## src/rtl/vga_timing.sv

```systemverilog
// vga_timing: free-running VGA raster timing generator (800x600 @ 60 Hz on a
// 40 MHz pixel clock with the default parameters).
//
// Ports:
//   clk     in   1      pixel clock, single clock domain
//   rst     in   1      synchronous, active-high reset
//   frame   out  16     frame counter (only with VGA_TIMING_FRAME_CNT_EN)
//   hcount  out  CNT_W  horizontal position, 0..H_TOTAL-1
//   vcount  out  CNT_W  vertical position, 0..V_TOTAL-1
//   hsync   out  1      horizontal sync, active-high
//   vsync   out  1      vertical sync, active-high
//   hblnk   out  1      horizontal blanking
//   vblnk   out  1      vertical blanking
//
// Optional feature: define VGA_TIMING_FRAME_CNT_EN to add the 16-bit frame
// counter output, which increments on the edge where (hcount, vcount) wraps
// to (0,0). Without the macro the port and its register are absent.
//
// All outputs are registered. Sync/blank are decoded from the next-count
// values so every output in a cycle describes the same coordinate.

module vga_timing #(
    parameter int unsigned H_ACTIVE = 800,
    parameter int unsigned H_FP     = 40,
    parameter int unsigned H_SYNC   = 128,
    parameter int unsigned H_BP     = 88,
    parameter int unsigned V_ACTIVE = 600,
    parameter int unsigned V_FP     = 1,
    parameter int unsigned V_SYNC   = 4,
    parameter int unsigned V_BP     = 23,
    parameter int unsigned CNT_W    = 11
) (
    input  logic             clk,
    input  logic             rst,
`ifdef VGA_TIMING_FRAME_CNT_EN
    output logic [15:0]      frame,
`endif
    output logic [CNT_W-1:0] hcount,
    output logic [CNT_W-1:0] vcount,
    output logic             hsync,
    output logic             vsync,
    output logic             hblnk,
    output logic             vblnk
);

    localparam int unsigned H_TOTAL = H_ACTIVE + H_FP + H_SYNC + H_BP;
    localparam int unsigned V_TOTAL = V_ACTIVE + V_FP + V_SYNC + V_BP;

    localparam logic [CNT_W-1:0] H_LAST     = CNT_W'(H_TOTAL - 1);
    localparam logic [CNT_W-1:0] V_LAST     = CNT_W'(V_TOTAL - 1);
    localparam logic [CNT_W-1:0] H_BLNK_BEG = CNT_W'(H_ACTIVE);
    localparam logic [CNT_W-1:0] H_SYNC_BEG = CNT_W'(H_ACTIVE + H_FP);
    localparam logic [CNT_W-1:0] H_SYNC_END = CNT_W'(H_ACTIVE + H_FP + H_SYNC);
    localparam logic [CNT_W-1:0] V_BLNK_BEG = CNT_W'(V_ACTIVE);
    localparam logic [CNT_W-1:0] V_SYNC_BEG = CNT_W'(V_ACTIVE + V_FP);
    localparam logic [CNT_W-1:0] V_SYNC_END = CNT_W'(V_ACTIVE + V_FP + V_SYNC);

    logic [CNT_W-1:0] hcount_q, hcount_d;
    logic [CNT_W-1:0] vcount_q, vcount_d;
    logic             hsync_q, hsync_d;
    logic             vsync_q, vsync_d;
    logic             hblnk_q, hblnk_d;
    logic             vblnk_q, vblnk_d;
    logic             h_wrap, v_wrap;

    // Next-count computation and decode of the next coordinate.
    always_comb begin
        h_wrap   = (hcount_q == H_LAST);
        v_wrap   = (vcount_q == V_LAST);
        hcount_d = h_wrap ? '0 : hcount_q + CNT_W'(1);
        vcount_d = vcount_q;
        if (h_wrap) begin
            vcount_d = v_wrap ? '0 : vcount_q + CNT_W'(1);
        end

        hblnk_d = (hcount_d >= H_BLNK_BEG);
        hsync_d = (hcount_d >= H_SYNC_BEG) && (hcount_d < H_SYNC_END);
        vblnk_d = (vcount_d >= V_BLNK_BEG);
        vsync_d = (vcount_d >= V_SYNC_BEG) && (vcount_d < V_SYNC_END);
    end

    always_ff @(posedge clk) begin
        if (rst) begin
            hcount_q <= '0;
            vcount_q <= '0;
            hsync_q  <= 1'b0;
            vsync_q  <= 1'b0;
            hblnk_q  <= 1'b0;
            vblnk_q  <= 1'b0;
        end else begin
            hcount_q <= hcount_d;
            vcount_q <= vcount_d;
            hsync_q  <= hsync_d;
            vsync_q  <= vsync_d;
            hblnk_q  <= hblnk_d;
            vblnk_q  <= vblnk_d;
        end
    end

`ifdef VGA_TIMING_FRAME_CNT_EN
    logic [15:0] frame_q, frame_d;

    // Advance on the same edge the raster returns to (0,0); wraps naturally.
    always_comb begin
        frame_d = frame_q;
        if (h_wrap && v_wrap) begin
            frame_d = frame_q + 16'd1;
        end
    end

    always_ff @(posedge clk) begin
        if (rst) begin
            frame_q <= '0;
        end else begin
            frame_q <= frame_d;
        end
    end

    assign frame = frame_q;
`endif

    assign hcount = hcount_q;
    assign vcount = vcount_q;
    assign hsync  = hsync_q;
    assign vsync  = vsync_q;
    assign hblnk  = hblnk_q;
    assign vblnk  = vblnk_q;

endmodule
```

## config.mk

```make
export PLATFORM = asap7
export DESIGN_NAME = vga_timing
export DESIGN_NICKNAME = d
export VERILOG_FILES = /design/src/rtl/vga_timing.sv
export SDC_FILE = /design/constraint.sdc
export NUM_CORES = 1
export LEC_CHECK = 0
export BUFFER_PORTS_ARGS = -buffer_cell BUFx2_ASAP7_75t_R
export CAP_MARGIN = 20
export CORE_ASPECT_RATIO = 0.6
export CORE_UTILIZATION = 52
export CORNER = TC
export CTS_BUF_LIST = BUFx8_ASAP7_75t_R
export CTS_CLUSTER_SIZE = 8
export DETAILED_ROUTE_END_ITERATION = 10
export PLACE_DENSITY = 0.78
export SLEW_MARGIN = 5
export SYNTH_ARGS = -nofsm -noshare
export SYNTH_HDL_FRONTEND = slang
export SYNTH_SLANG_ARGS = --single-unit
```

## constraint.sdc

```tcl
# times in ps, capacitances in fF
create_clock -name clk -period 280 [get_ports clk]
set_clock_uncertainty 5 [all_clocks]
set_input_delay 28 -clock clk [delete_from_list [all_inputs] [get_ports clk]]
set_output_delay 28 -clock clk [all_outputs]
set_load 1 [all_outputs]
```

* After elaboration in Yosys (flattened, before gate mapping) *
Index checks and enable logic that the tools add are counted.

operators by class
  add/subtract/negate cells = 2
  magnitude comparators = 6
  eq/ne operators = 2
  mux-type cells = 3
  reduce and logical (&&, ||, !) cells = 2

operators with widths
  cell                                                                                    number
  11-bit by 10-bit greater-or-equal comparator with 1-bit output (second input constant)  4
  11-bit 2-to-1 mux                                                                       3
  11-bit by 1-bit adder with 11-bit output (second input constant)                        2
  11-bit by 10-bit less-than comparator with 1-bit output (second input constant)         2
  11-bit by 10-bit equality test with 1-bit output (second input constant)                1
  11-bit equality test (second input constant)                                            1
  1-bit logical AND                                                                       2

storage, ports and cells
  bits in registers = 26

* Longest topological paths before layout *
Gate-level depths: netlist of the first run.

  depth after elaboration = 5
  depth in mapped cells = 8

* Worst setup path before layout of the first run *
No wires, ideal clock.

  kind = register -> register
  start = reg hcount_q[4] (netlist: hcount[4])
  end = reg hsync_q (netlist: hsync)
  arrival = 298.2 ps
  slack = -43.8 ps
  stages on the path, launching flop included = 8
  period minus slack after synthesis = 323.8 ps
  cell sequence = DFFHQNx1 > OR5x1 > BUFx3 > OR3x1 > OR3x1 > OA211x2 > AOI21x1 > AND4x2

on the way
  longest elaborated chain between the ends = 4

RTL lines
  item                                                                                                                                              line    source
  start: declaration                                                                                                                                58      logic [CNT_W-1:0] hcount_q, hcount_d;
  start signal: assignment                                                                                                                          91      hcount_q <= hcount_d;
  11-bit by 1-bit adder with 11-bit output / 11-bit equality test (equally long branches)                                                           70, 68
  11-bit 2-to-1 mux (*)                                                                                                                             70      hcount_d = h_wrap ? '0 : hcount_q + CNT_W'(1);
  11-bit by 10-bit greater-or-equal comparator with 1-bit output / 11-bit by 10-bit less-than comparator with 1-bit output (equally long branches)  77      hsync_d = (hcount_d >= H_SYNC_BEG) && (hcount_d < H_SYNC_END);
  1-bit logical AND (*)                                                                                                                             77
  end signal: assignment                                                                                                                            93      hsync_q <= hsync_d;
  end: declaration                                                                                                                                  60      logic hsync_q, hsync_d;

Every way passes the cells marked *; elsewhere a longest branch is shown, timed or not.
A chain may end at the register's enable or synchronous reset.

* Worst setup path after layout of the first run *
  start = reg hcount_q[3] (netlist: hcount[3])
  end = reg vsync_q (netlist: vsync)

on the way
  longest elaborated chain between the ends = 4

RTL lines
  item                                                                                                                                              line  source
  11-bit equality test (*)                                                                                                                          68    h_wrap = (hcount_q == H_LAST);
  11-bit 2-to-1 mux (*)                                                                                                                             72    if (h_wrap) begin
  11-bit by 10-bit greater-or-equal comparator with 1-bit output / 11-bit by 10-bit less-than comparator with 1-bit output (equally long branches)  79    vsync_d = (vcount_d >= V_SYNC_BEG) && (vcount_d < V_SYNC_END);
  1-bit logical AND (*)                                                                                                                             79
  end signal: assignment                                                                                                                            94    vsync_q <= vsync_d;
  end: declaration                                                                                                                                  61    logic vsync_q, vsync_d;

Marked as above.

==> results.md, run 1 <==
* Die Height at between 6 and 7 um
* Ant. Diodes at 0
* Mapped Cells at 166
* Power Dens Cells at 7176 nW/um^2
* Final Wtd Congestion at ~0.56
* Skew-Pair Late Insertion Delay at around 47 ps
* Slew Limit Headroom at 0.7576
* Synth warn at 1
* Largest net degree at the start of global routing at 16
* Final hold viol count at 0
* Layout cell share with drive strength beyond 1 at 0.4958
* Unrepaired setup endpoints after global routing: yes
* Worst-Margin Slew at 77.56 ps
* Fmax at between 3000 and 4000 MHz
* DRT Wirelength at about 460 um
* Worst vdd rail ir drop at approximately 3.4 mV
* Most used flip-flop cell after synthesis: DFFHQNx1
* Worst Setup End Kind: register
* IO Pins at 28
* Reg-to-reg endpoint: vsync$_SDFF_PP0_
* Final setup margin at -14.16 ps
* DR WL/cell at 1.711 um
* Max-cap violations at 0
* Final nets at around 240
* Reg2reg start: hcount[3]$_SDFF_PP0_
* Post-synth cell types at 31
* Worst Hold End: vcount[10]$_SDFF_PP0_
* Syn Nets at 168
* Mapped Avg Cell Area at 0.1231 sq um
* Number of vias per cell at 6.485
* Post-Syn Area at roughly 20 sq um
* Iteration-0 DRC Markers at 36
* CP arrival at between 300 and 400 ps
* Initial core utilization at 0.5531
* Hold_sp: rst
* Row count at 17
* Final setup fails at 6
* Input/output buffers at 27
* Min Clock Period, post-route at between 200 and 300 ps
* Detailed Place HPWL at around 370 um
* Number of global-route vias before repair at ~1.7k
* Final Util at 0.7426
* Seq cells post-synth at 26
* Core Region at 36.93 sq um
* Reg2Reg Setup Slack at -14 ps
* Hold depth at 3
* Syn-to-layout area delta at 34.26%
* Asr flop ratio synth at 0
* Failing checks: setup timing
* Via count at around 1.8k
* CP startpoint kind: register
* Clock Path Buffers at 2
* Run status: finished with violations
* DRC violations left at 0
* Critical path class: register to register
* Die ar. at approximately 69 sq um
* DRT Pass-1 Iters at 2
* Slew Limit Fails at 0
* Antenna violation net count after detailed routing at 0
* TritonCTS clock tree: built
* R2R depth at 6
* Final Cycle Share at 1.051
* Critical path required time at 311 ps
* Die Span X at roughly 10 um
* CTS HTree Levels at 1
* Class of the worst hold path: primary input to register
* Clock slew at reported path FFs at about 19 ps
* Static Leakage at ~33 nW
* First-pass GRT wire length at about 740 um
* Clock sink count at 26
* Clock root buffer: BUFx8
* GRT Resource Usage Total at 0.08232
* Pwr Total at 0.1968 mW
* Register area share after synthesis at 0.3712
* Crit path max fanout at 3
* Grt ovf at 0
* WHS at about 9.5 ps
* Total CTS buffers at 3
-- registers in the layout, summed over array words and instances (netlist names) --
signal,count
hcount,11
vcount,11
hblnk,1
hsync,1
vblnk,1
vsync,1
-- cells by family (layout without fill, tap and decap cells) --
group,after synthesis,count (layout),share of synthesized area
and+or+nand+nor,71,71,0.3248
buffers and inverters,35,105,0.09065
DFF,26,26,0.3712
AOI/OAI and AO/OA,24,24,0.1349
xor gates and xnor gates,10,10,0.07852
-- how the worst max path moves through the flow --
| stage | from | endpoint | cells after the start |
|---|---|---|---|
| floorplan | hcount[0]$_SDFF_PP0_ | hsync$_SDFF_PP0_ | 7 |
| global placement | vcount[2]$_SDFF_PP0_ | vsync$_SDFF_PP0_ | 6 |
| detailed placement | hcount[7]$_SDFF_PP0_ | vsync$_SDFF_PP0_ | 7 |
| CTS | hcount[9]$_SDFF_PP0_ | vblnk$_SDFF_PP0_ | 7 |
| global route | hcount[9]$_SDFF_PP0_ | vsync$_SDFF_PP0_ | 6 |
| finish | hcount[3]$_SDFF_PP0_ | vsync$_SDFF_PP0_ | 6 |
-- critical path: stages, from the launching register on --
cell      delay, ps
DFFHQNx1         60
OR5x1            55
OR2x2            29
OR5x1            49
XNOR2x2          32
AND2x2           21
AND4x1           30
-- cell usage after synthesis (all sizes together), types with 2 or more instances --
cell type,instances,area share
INV,30,0.068
DFFHQN,26,0.37
AND2,14,0.060
AND3,14,0.060
OR3,10,0.043
XNOR2,9,0.071
AO21,8,0.034
NAND2,7,0.030
NOR2,6,0.026
OAI21,6,0.034
OR2,6,0.026
BUF,5,0.023
OR5,5,0.029
AND4,4,0.021
AOI21,2,0.011
OA211,2,0.011
OA21,2,0.010
OR4,2,0.010
-- per-layer routing --
layer  wire length, um  share of wire  up-vias  GRT usage
M4                  51           0.11       18    0.02910
M3                 218           0.47      117     0.1532
M6                   0              0        0          0
M1                   -              -      690          -
M2                 180           0.39      926     0.1987
M7                   0              0        -          0
M5                  11          0.024        0    0.02194
-- cell usage in the layout (no fill, tap or decap), drive strengths merged, types with 5 or more instances in the layout --
cell / netlist / final
OR2: 6 / 6
NAND2: 7 / 7
OAI21: 6 / 6
OR3: 10 / 10
DFFHQN: 26 / 26
NOR2: 6 / 6
AO21: 8 / 8
OR5: 5 / 5
BUF: 5 / 74
AND2: 14 / 14
XNOR2: 9 / 9
AND3: 14 / 14
INV: 30 / 31
-- layout make-up --
cell class              count  area [sq um]
multi-input cells         105         11.01
fillers                   201         9.506
flip-flops and latches     26         7.582
repair buffers             71         5.861
inverters                  30         1.385
well taps                  34        0.9914
clock buffers               3        0.5249
clock inverters             1       0.07290
-- report_power, final --
group	internal [mW]	leakage [nW]	switching [mW]
sequential	0.111	5.70	0.000808
combinational	0.00548	26.4	0.00482
clock	0.0382	0.793	0.0365
-- repair_timing --
action,4_1_cts,5_1_grt
setup buffers,3,2
setup endpoints to repair,7,9
gates cloned,0,0
hold endpoints to repair,3,0
resized for setup,1,2
pin swaps,10,1
hold buffers,1,0
-- through the flow --
stage | std cells | area [sq um] | TNS, ps | setup slack [ps]
floorplan | 166 | 20.43 | -211.5 | -40.15
global placement | 260 | 26.24 | -35.70 | -13.93
detailed placement | 260 | 26.24 | -57.76 | -17.99
CTS | 268 | 27.19 | -39.37 | -10.18
global route | 270 | 27.43 | -96.30 | -19.86
finish | 270 | 27.43 | -60.56 | -14.16
(Power assumes the default switching activity.)
==> run 2, diff against run 1 <==
--- a/config.mk
+++ b/config.mk
@@ -14,6 +14,7 @@
 export CTS_CLUSTER_SIZE = 8
 export DETAILED_ROUTE_END_ITERATION = 10
 export PLACE_DENSITY = 0.78
+export RECOVER_POWER = 25
 export SLEW_MARGIN = 5
 export SYNTH_ARGS = -nofsm -noshare
 export SYNTH_HDL_FRONTEND = slang
==> results.md, run 2 (synthesis gave the netlist of run 1 again) <==
* Core Region at between 30 and 40 sq um
* IO Pins at 28
* Antenna violation net count after detailed routing at 0
* Run status: finished with violations
* Detailed Place HPWL at between 300 and 400 um
* Pwr Total at between 0.15 and 0.2 mW
* Ant. Diodes at 0
* Min Clock Period, post-route at between 200 and 300 ps
* Final Wtd Congestion at 0.5600
* Worst Setup End Kind: register
* DP Area at 26.24 sq um
* Largest net degree at the start of global routing at 16
* DR WL/cell at 1.719 um
* Worst vdd rail ir drop at ~3.4 mV
* CP startpoint kind: register
* First-pass GRT wire length at around 740 um
* GRT Resource Usage Total at 0.08232
* Iteration-0 DRC Markers at 35
* Layout cell share with drive strength beyond 1 at 0.4958
* Slew Limit Fails at 0
* Number of global-route vias before repair at around 1.7k
* Most frequent cells in the layout: BUFx3 (38), BUFx2 (32), INVx1 (26), DFFHQNx1 (26)
* CP arrival at 326 ps
* Worst-Margin Slew at between 70 and 80 ps
* Syn-to-layout area delta at 33.97%
* Total CTS buffers at 3
* Via count at between 1.5k and 2k
* Final Cycle Share at 1.053
* Final setup margin at -14.96 ps
* Critical path required time at 311 ps
* Number of vias per cell at roughly 6.5
* Die ar. at ~69 sq um
* Die Span X at between 10 and 15 um
* Initial core utilization at 0.5531
* Clock slew at reported path FFs at 20 ps
* DRT Wirelength at 464 um
* Fmax at 3390 MHz
* Input/output buffers at 27
* Clock Path Buffers at 2
* Max-cap violations at 0
* WHS at between 9 and 10 ps
* Clock sink count at 26
* Final hold viol count at 0
* Slew Limit Headroom at 0.7576
* Setup TNS at -64.50 ps
* Row count at 17
* Critical path class: register to register
* DRC violations left at 0
* TritonCTS clock tree: built
* CTS HTree Levels at 1
* Crit path max fanout at 3
* Final setup fails at 7
* Final nets at roughly 240
* Unrepaired setup endpoints after global routing: yes
* Static Leakage at between 30 and 40 nW
* Leading cell type in the layout, fill and taps excluded: BUFx3
* Design Area, Final at around 27 sq um
* Die Height at 6.855 um
* Clock root buffer: BUFx8
* Class of the worst hold path: primary input to register
* Power Dens Cells at ~7000 nW/um^2
* Failing checks: setup timing
* DRT Pass-1 Iters at 2
* Number of fill cells at 205
* Grt ovf at 0
* Skew-Pair Late Insertion Delay at ~47 ps
-- run 2: repair_timing --
item | CTS | global route
endpoints found under the setup margin | 7 | 9
cloned | 0 | 0
endpoints found under the hold margin | 3 | 0
pin swaps | 10 | 1
setup buffers | 3 | 2
gates resized for setup | 1 | 2
hold buffers | 1 | 0
-- run 2: per-layer routing --
| metal | vias up | GRT usage | wire length [um] |
|---|---|---|---|
| M7 | - | 0 | 0 |
| M4 | 18 | 0.02910 | 52 |
| M6 | 0 | 0 | 0 |
| M5 | 0 | 0.02194 | 11 |
| M2 | 931 | 0.1987 | 181 |
| M3 | 120 | 0.1532 | 218 |
| M1 | 690 | - | - |
-- run 2: critical path, cell delays in order (launching register included) --
cell and delay (ps):
DFFHQNx1 60, OR5x1 55, OR2x2 29, OR5x1 49, XNOR2x2 32, AND2x2 21, AND4x1 30
-- run 2: final cells by class --
cell class,instances,area [sq um],share of cell area
clock buffer,3,0.5249,0.01918
clock inverter,1,0.07290,0.002664
timing repair buffer,71,5.803,0.2120
tap,34,0.9914,0.03623
multi-input combinational,105,11.01,0.4022
sequential,26,7.582,0.2770
inverter,30,1.385,0.05061
-- run 2: per-stage QoR --
step	setup slack [ps]	utilization	instances
4_1_cts	-10.18	0.7363	268
2_1_floorplan	-40.15	-	166
3_3_place_gp	-13.93	0.7106	260
5_1_grt	-19.86	0.7410	270
3_5_place_dp	-17.99	0.7106	260
6_report	-14.96	0.7410	270
-- run 2: worst paths after layout --
check	cells past startpoint	slack, ps	endpoint	from
worst max-delay path	6	-15	vsync$_SDFF_PP0_	hcount[3]$_SDFF_PP0_
worst min-delay path	3	9	vcount[10]$_SDFF_PP0_	rst
worst max register to register	6	-15	vsync$_SDFF_PP0_	hcount[3]$_SDFF_PP0_
worst min register to register	3	79	vcount[5]$_SDFF_PP0_	vcount[4]$_SDFF_PP0_
-- run 2: power by group --
part           switching [mW]  leakage, nW  total, mW  internal, mW
sequential           0.000799         5.70      0.112         0.111
combinational         0.00482         26.1     0.0101       0.00525
clock                  0.0365        0.793     0.0747        0.0382
total                  0.0421         32.6      0.197         0.154
==> run 3, diff against run 2 <==
--- a/config.mk
+++ b/config.mk
@@ -8,12 +8,12 @@
 export BUFFER_PORTS_ARGS = -buffer_cell BUFx2_ASAP7_75t_R
 export CAP_MARGIN = 20
 export CORE_ASPECT_RATIO = 0.6
-export CORE_UTILIZATION = 52
+export CORE_UTILIZATION = 58
 export CORNER = TC
 export CTS_BUF_LIST = BUFx8_ASAP7_75t_R
 export CTS_CLUSTER_SIZE = 8
 export DETAILED_ROUTE_END_ITERATION = 10
-export PLACE_DENSITY = 0.78
+export PLACE_DENSITY = 0.83
 export RECOVER_POWER = 25
 export SLEW_MARGIN = 5
 export SYNTH_ARGS = -nofsm -noshare
==> constraint.sdc (replaced) <==
# times in ps, capacitances in fF
create_clock -name clk -period 300 [get_ports clk]
set_clock_uncertainty 5 [all_clocks]
set_input_delay 30 -clock clk [delete_from_list [all_inputs] [get_ports clk]]
set_output_delay 30 -clock clk [all_outputs]
set_load 1 [all_outputs]
==> results.md, run 3 (synthesis gave the netlist of run 1 again) <==
* Run status: complete, no violations
* Final setup fails at 0
* Skew-Pair Late Insertion Delay at between 40 and 50 ps
* Largest net degree at the start of global routing at 16
* Row count at 16
* TritonCTS clock tree: built
* Number of fill cells at about 150
* Hold_sp: rst
* Static Leakage at slightly above 30 nW
* Input/output buffers at 27
* Slew Limit Headroom at 0.7760
* Final nets at 229
* DRT Pass-1 Iters at 4
* Power Dens Cells at approximately 7000 nW/um^2
* Design Area, Final at around 26 sq um
* Final Util at 0.8027
* Clock Path Buffers at 2
* DRC violations left at 0
* WL M4 at about 55 um
* Die Span X at roughly 9.7 um
* Grt ovf at 0
* Number of global-route vias before repair at roughly 1.6k
* Worst Hold End: vcount[10]$_SDFF_PP0_
* First-pass GRT wire length at roughly 730 um
* Die ar. at 63.73 sq um
* Iteration-0 DRC Markers at 39
* Leading cell type in the layout, fill and taps excluded: BUFx3
* Max-cap violations at 0
* Antenna violation net count after detailed routing at 0
* DRT Wirelength at 464 um
* Most frequent cells in the layout: BUFx3 (31), BUFx2 (30), INVx1 (26), DFFHQNx1 (26)
* R2R depth at 7
* Hold depth at 3
* IO Pins at 28
* Critical path class: register to register
* Clock root buffer: BUFx8
* Worst vdd rail ir drop at approximately 2.7 mV
* Reg2reg start: hcount[7]$_SDFF_PP0_
* Syn-to-layout area delta at 29.26%
* GRT Resource Usage Total at 0.09471
* Fmax at 3392 MHz
* DP Area at between 20 and 30 sq um
* Slew Limit Fails at 0
* Reg-to-reg endpoint: vsync$_SDFF_PP0_
* CP arrival at between 300 and 400 ps
* Final hold viol count at 0
* Ant. Diodes at 0
* Crit path max fanout at 5
* Min Clock Period, post-route at 294.8 ps
* Final Wtd Congestion at 0.5362
* WL M3 at around 220 um
* Critical path required time at ~330 ps
* Worst Setup End Kind: register
* Setup TNS at 0 ps
* M2 WL at about 170 um
* Clock sink count at 26
* Reg2Reg Setup Slack at approximately 5.2 ps
* Number of vias per cell at approximately 6.5
* Clock slew at reported path FFs at about 20 ps
* DR WL/cell at approximately 1.8 um
* Class of the worst hold path: primary input to register
* Layout cell share with drive strength beyond 1 at 0.4735
* Final Cycle Share at 0.9826
* CTS HTree Levels at 1
* Unrepaired setup endpoints after global routing: no
* Initial core utilization at 0.6210
* Worst-Margin Slew at roughly 72 ps
* CP startpoint kind: register
* Total CTS buffers at 3
* Detailed Place HPWL at between 300 and 400 um
* Via count at ~1.7k
* Die Height at roughly 6.6 um
* Core Region at approximately 33 sq um
## run 3: cell types whose count changed in the layout (fill, tap and decap cells not counted), sizes merged
| cell | delta |
|---|---|
| BUF | -10 |
## run 3: repair_timing
item / CTS / global route
setup endpoints to repair: 2 / 2
resized for setup: 0 / 1
endpoints found under the hold margin: 1 / 0
hold buffers: 1 / 0
pin swaps: 1 / 1
setup buffers: 2 / 0
## run 3: metrics by stage
| stage | power (mW) | setup slack, ps | cells | hold WS, ps |
|---|---|---|---|---|
| 2_1_floorplan | 0.1139 | -20.15 | 166 | 44.32 |
| 3_3_place_gp | 0.1169 | 2.990 | 251 | 48.01 |
| 3_5_place_dp | 0.1170 | -2.143 | 251 | 48.86 |
| 4_1_cts | 0.1834 | 6.560 | 258 | 12.71 |
| 5_1_grt | 0.1864 | 0.01163 | 258 | 13.17 |
| 6_report | 0.1832 | 5.205 | 258 | 12.40 |
## run 3: how the worst max path moves through the flow
| stage | to | startpoint | slack (ps) |
|---|---|---|---|
| finish | vsync$_SDFF_PP0_ | hcount[7]$_SDFF_PP0_ | 5 |
| global route | vsync$_SDFF_PP0_ | hcount[7]$_SDFF_PP0_ | 0.01 |
| CTS | vsync$_SDFF_PP0_ | vcount[1]$_SDFF_PP0_ | 7 |
| detailed placement | vsync$_SDFF_PP0_ | hcount[7]$_SDFF_PP0_ | -2 |
| global placement | vsync$_SDFF_PP0_ | hcount[7]$_SDFF_PP0_ | 3 |
| floorplan | hsync$_SDFF_PP0_ | hcount[0]$_SDFF_PP0_ | -20 |
## run 3: area by class of cell
type / count / area [sq um] / area share
clock buffers: 3 / 0.5249 / 0.01988
clock inverters: 1 / 0.07290 / 0.002761
multi-input cells: 105 / 11.01 / 0.4169
repair buffers: 61 / 4.899 / 0.1855
inverters: 30 / 1.385 / 0.05246
well taps: 32 / 0.9331 / 0.03534
flip-flops and latches: 26 / 7.582 / 0.2871
## run 3: per-layer routing
metal	GRT usage	share of wire
M3	0.1971	0.48
M5	0.02468	0.030
M4	0.03460	0.12
M6	0	0
M2	0.2030	0.37
M7	0	0
## run 3: critical path, stage by stage, from the launching register on
cell      delay, ps
DFFHQNx1         63
INVx3            13
OR5x1            57
BUFx3            32
OA31x2           25
AO21x1           26
XNOR2x2          30
AND4x1           30
## run 3: power breakdown
group	internal [mW]	total, mW	leakage (nW)	switching (mW)
sequential	0.103	0.104	5.70	0.000752
combinational	0.00445	0.00882	24.1	0.00435
clock	0.0357	0.0702	0.793	0.0345
total	0.144	0.183	30.6	0.0396
